`config.mk`:
```
export PLATFORM = ihp-sg13g2
export DESIGN_NAME = vga_sync_gen
export DESIGN_NICKNAME = d
export VERILOG_FILES = /design/src/rtl/vga_sync_gen.sv
export SDC_FILE = /design/constraint.sdc
export NUM_CORES = 1
export LEC_CHECK = 0
export ABC_CLOCK_PERIOD_IN_PS = 1600
export BUFFER_PORTS_ARGS = -buffer_cell sg13g2_buf_2
export CORE_MARGIN = 25
export CORE_UTILIZATION = 50
export DETAILED_ROUTE_END_ITERATION = 16
export PLACE_DENSITY = 0.73
export SLEW_MARGIN = 30
export SYNTH_ARGS = -nofsm -noshare
export SYNTH_HDL_FRONTEND = slang
export SYNTH_SLANG_ARGS = --single-unit
```
`constraint.sdc`:
```
create_clock -name clk -period 1.6 [get_ports clk]
set_input_delay 0.16 -clock clk [delete_from_list [all_inputs] [get_ports clk]]
set_output_delay 0.16 -clock clk [all_outputs]
set_load 0.005 [all_outputs]
```
`src/rtl/vga_sync_gen.sv`:
```
// VGA timing generator: divides the system clock down to a pixel strobe and
// produces pixel/line counters with zero-skew registered sync, enable and frame pulses.
module vga_sync_gen #(
    parameter int CLK_DIV  = 4,
    parameter int H_ACTIVE = 640,
    parameter int H_FP     = 16,
    parameter int H_SYNC   = 96,
    parameter int H_BP     = 48,
    parameter int V_ACTIVE = 480,
    parameter int V_FP     = 10,
    parameter int V_SYNC   = 2,
    parameter int V_BP     = 33
) (
    input  logic       clk,
    input  logic       rst_n,
    output logic       pix_en,
    output logic [9:0] hcount,
    output logic [9:0] vcount,
    output logic       hsync,
    output logic       vsync,
    output logic       de,
    output logic       frame_start
);

    localparam int H_TOTAL = H_ACTIVE + H_FP + H_SYNC + H_BP;
    localparam int V_TOTAL = V_ACTIVE + V_FP + V_SYNC + V_BP;
    localparam int DIV_W   = (CLK_DIV > 1) ? $clog2(CLK_DIV) : 1;

    localparam logic [DIV_W-1:0] DIV_LAST = DIV_W'(CLK_DIV - 1);
    localparam logic [9:0]       H_LAST   = 10'(H_TOTAL - 1);
    localparam logic [9:0]       V_LAST   = 10'(V_TOTAL - 1);

    // Region bounds are 11 bits wide so an end bound of 1024 still compares correctly.
    localparam logic [10:0] H_VIS    = 11'(H_ACTIVE);
    localparam logic [10:0] HS_START = 11'(H_ACTIVE + H_FP);
    localparam logic [10:0] HS_END   = 11'(H_ACTIVE + H_FP + H_SYNC);
    localparam logic [10:0] V_VIS    = 11'(V_ACTIVE);
    localparam logic [10:0] VS_START = 11'(V_ACTIVE + V_FP);
    localparam logic [10:0] VS_END   = 11'(V_ACTIVE + V_FP + V_SYNC);

    logic [DIV_W-1:0] div;
    logic             div_wrap;
    logic             h_wrap;
    logic [9:0]       h_next;
    logic [9:0]       v_next;

    function automatic logic sync_level(input logic [9:0]  cnt,
                                        input logic [10:0] lo,
                                        input logic [10:0] hi);
        return !(({1'b0, cnt} >= lo) && ({1'b0, cnt} < hi));
    endfunction

    function automatic logic visible(input logic [9:0] h, input logic [9:0] v);
        return ({1'b0, h} < H_VIS) && ({1'b0, v} < V_VIS);
    endfunction

    always_comb begin
        div_wrap = (div == DIV_LAST);
        h_wrap   = (hcount == H_LAST);
        h_next   = h_wrap ? 10'd0 : hcount + 10'd1;
        v_next   = vcount;
        if (h_wrap) begin
            v_next = (vcount == V_LAST) ? 10'd0 : vcount + 10'd1;
        end
    end

    // Decode uses the next counter values so the flags land with their counters.
    always_ff @(posedge clk or negedge rst_n) begin
        if (!rst_n) begin
            div         <= '0;
            pix_en      <= 1'b0;
            hcount      <= H_LAST;
            vcount      <= V_LAST;
            hsync       <= 1'b1;
            vsync       <= 1'b1;
            de          <= 1'b0;
            frame_start <= 1'b0;
        end else begin
            pix_en      <= div_wrap;
            div         <= div_wrap ? '0 : div + DIV_W'(1);
            frame_start <= 1'b0;
            if (div_wrap) begin
                hcount      <= h_next;
                vcount      <= v_next;
                hsync       <= sync_level(h_next, HS_START, HS_END);
                vsync       <= sync_level(v_next, VS_START, VS_END);
                de          <= visible(h_next, v_next);
                frame_start <= (h_next == 10'd0) && (v_next == 10'd0);
            end
        end
    end

endmodule

```
==> flow_summary.yaml <==
run_status:
  result_of_the_run: "complete, no violations"
drt:
  routed_wl_mm: 5.251
  detailedRoute.firstIterationViolations: 81
  antenna_left: 0
  drt-pass1-iter-count: 4
  vias_per_cell: 6.189
  wl_per_cell_um: 24.77
  drc: 0
  route.vias.total: 1312
cells_and_area:
  area_growth_syn_to_layout_pct: 11.78
  multi_input_area_mm2: 0.001283
  finalCoreUtilization_pct: 58.41
  most_common_library_cell_in_the_layout_ignoring_fill_and_taps: "dfrbpq_1"
  commonest_non_fill_non_tap_cells_in_the_layout: "dfrbpq_1, buf_2, nand2_1, o21ai_1, inv_1"
  fraction_of_final_layout_cells_with_drive_strength_greater_than_1_pct: 16.98
  finalNetCount: 215
  ant_diodes: 0
  nFillCells: 302
  layout.area.seq_mm2: 0.001323
power:
  combinationalPowerShare_pct: 1.0
  power_report.internal_total_mw: 0.9970
  ir_drop_v: 0.001848
  p_clk_share_pct: 22.4
  leakage_nw: 148.7
  fin_total_pwr_mw: 1.145
  pd_cells_mw_per_mm2: 371.8
  seq_power_share_pct: 76.6
  power.switching_fraction_pct: 12.94
  power.switching_mw: 0.1482
logic_synthesis:
  synthFlopType: "dfrbpq_1"
  synthesis.instances: 175
  ys_seq_elements: 27
  yosysWarningCount: 1
  synth.yosys.seq_area_share_pct: 47.99
  syn-cell-area_mm2: 0.002756
  post_synth.cell_area_avg_um2: 15.75
  post_syn_nets: 177
  synthDistinctLibCells: 29
die:
  die_y_um: 124.2
  io-pin-count: 27
  tap_cells: 0
  start_util_pct: 52.25
  die-width_um: 124.2
  fp.coreArea_mm2: 0.005274
  die-area_mm2: 0.01544
  rows: 19
sta:
  drv_fanout: 0
  rsz0062_at_grt: "no"
  setup_viol: 0
  timing.final.crit_share_pct: 89.97
  timing.final.max_slew_violations: 0
  post-route-min-period_ns: 1.439
  setup-tns-final_ns: 0
  timing.clock.skew_ns: 0.006418
  hold-worst-slack_ns: 0.1726
  fmax_mhz: 694.7
  timing_worst_slew_pin_value_ns: 0.2354
  final_hold_viol_count: 0
  relSlewSlack_pct: 90.61
placed_design:
  gp_routability_congestion: 0.4966
  detailed_place_hpwl_mm: 4.187
  port_buffers: 26
worst_setup_path:
  timing.critical_path.buf_inv: 1
  critPathMaxStageDelay_ns: 0.30
  critical_path_peak_fanout: 5
  worst_path_dominant_cell_family: "simple AND/OR/NAND/NOR gates"
  cp_cell_sequence: "or4_2, nor4_2, buf_1, nand2_1, xnor2_1, nand4_1, o21ai_1"
  worstPathArrival_ns: 1.51
  timing.critical_path.from_type: "flip-flop"
  path_class: "reg2reg"
  worst_path_max_delay_cell: "or4_2"
  setup.worst_path.end_class: "flip-flop"
  required_ns: 1.67
cts:
  ctsLongestPathBuffers: 2
  cts.htree.levels: 2
  clock-sinks: 27
  clock_tree_from_tritoncts: "built"
  postCtsSetupRepairBufs: 0
  cts-resized-gates: 0
  clockRootBuffer: "buf_4"
  holdBufCountCts: 0
  clk_transition_reported_paths_ns: 0.05
  number_of_buffers_created_by_cts: 5
  clk_latency_ns: 0.20
grt:
  global_route_wire_length_before_repair_mm: 8.359
  grt_start_max_net_pins: 9
  first_global_vias: 1321
  grt.overflow.total: 0
  gr-usage-all-layers_pct: 4.729
  grt_antenna_before_repair: 0
run:
  drv_cap: 0
hold_path:
  hp-class: "in2async"
[metal layers]
metal	part of all wire [%]	wire length, um	up-vias	track usage [%]
Metal5	0	0	-	0
Metal4	3.1	163	0	0
Metal1	-	-	694	-
Metal3	40	2104	33	6.610
Metal2	57	2983	585	13.08
[through the flow]
stage / setup slack, ns / instances / area [um^2]
3_3_place_gp: 0.2482 / 206 / 3003
6_report: 0.1605 / 212 / 3081
2_1_floorplan: 0.2799 / 175 / 2756
5_1_grt: 0.05980 / 212 / 3081
4_1_cts: 0.1876 / 212 / 3081
3_5_place_dp: 0.1998 / 206 / 3003
[power by group through the flow]
stage | clock network (mW) | registers (mW) | logic, mW
2_1_floorplan | 0 | 0.890 | 0.0000181
3_3_place_gp | 0 | 0.889 | 0.0108
3_5_place_dp | 0 | 0.889 | 0.0113
4_1_cts | 0.265 | 0.877 | 0.0113
5_1_grt | 0.292 | 0.875 | 0.0124
6_report | 0.257 | 0.877 | 0.0109
[area by class of cell]
type / count / area share (%)
sequential: 27 / 42.93
clock inverter: 1 / 0.1767
multi-input combinational: 127 / 41.64
inverter: 15 / 2.650
clock buffer: 5 / 2.356
timing repair buffer: 37 / 10.25
[synth_stat cells, types with 2 or more instances]
master | number | area (um^2)
inv_1 | 15 | 81.65
dfrbpq_1 | 27 | 1323
nor3_1 | 6 | 54.43
xor2_1 | 5 | 72.58
xnor2_1 | 11 | 159.7
nor2_1 | 13 | 94.35
nand3_1 | 11 | 99.79
buf_1 | 3 | 21.77
nand2_1 | 21 | 152.4
nand4_1 | 6 | 65.32
or3_1 | 2 | 25.40
nor4_1 | 3 | 32.66
a21oi_1 | 3 | 27.22
a21o_1 | 4 | 50.80
a22oi_1 | 4 | 43.39
nand2b_1 | 2 | 18.14
o21ai_1 | 19 | 172.4
nor4_2 | 2 | 43.55
and2_1 | 8 | 72.58
[state kept, by name, indices dropped and copies added (netlist names)]
| register | cells |
|---|---|
| hcount | 10 |
| vcount | 10 |
| vsync | 1 |
| div | 2 |
| frame_start | 1 |
| hsync | 1 |
| de | 1 |
| pix_en | 1 |
[logic make-up (layout without fill, tap and decap cells)]
group / Yosys count / after routing / synth area share, %
AND/OR/NAND/NOR: 80 / 80 / 26.80
AO/OA/AOI/OAI: 30 / 30 / 10.66
buffers and inverters: 21 / 58 / 5.464
flip-flops: 27 / 27 / 47.99
multiplexers: 1 / 1 / 0.6584
XOR/XNOR: 16 / 16 / 8.427
[final timing paths]
path,from,endpoint,slack [ns],depth (start not counted)
max,hcount[0],vsync,0.16,7
min in group clk,div[1],div[1],0.27,1
max in group asynchronous,rst_n,hcount[8],0.91,3
min,rst_n,vcount[4],0.17,1
min reg2reg,div[1],div[1],0.27,1
max reg2reg,hcount[0],vsync,0.16,7
(Power assumes the default switching activity.)
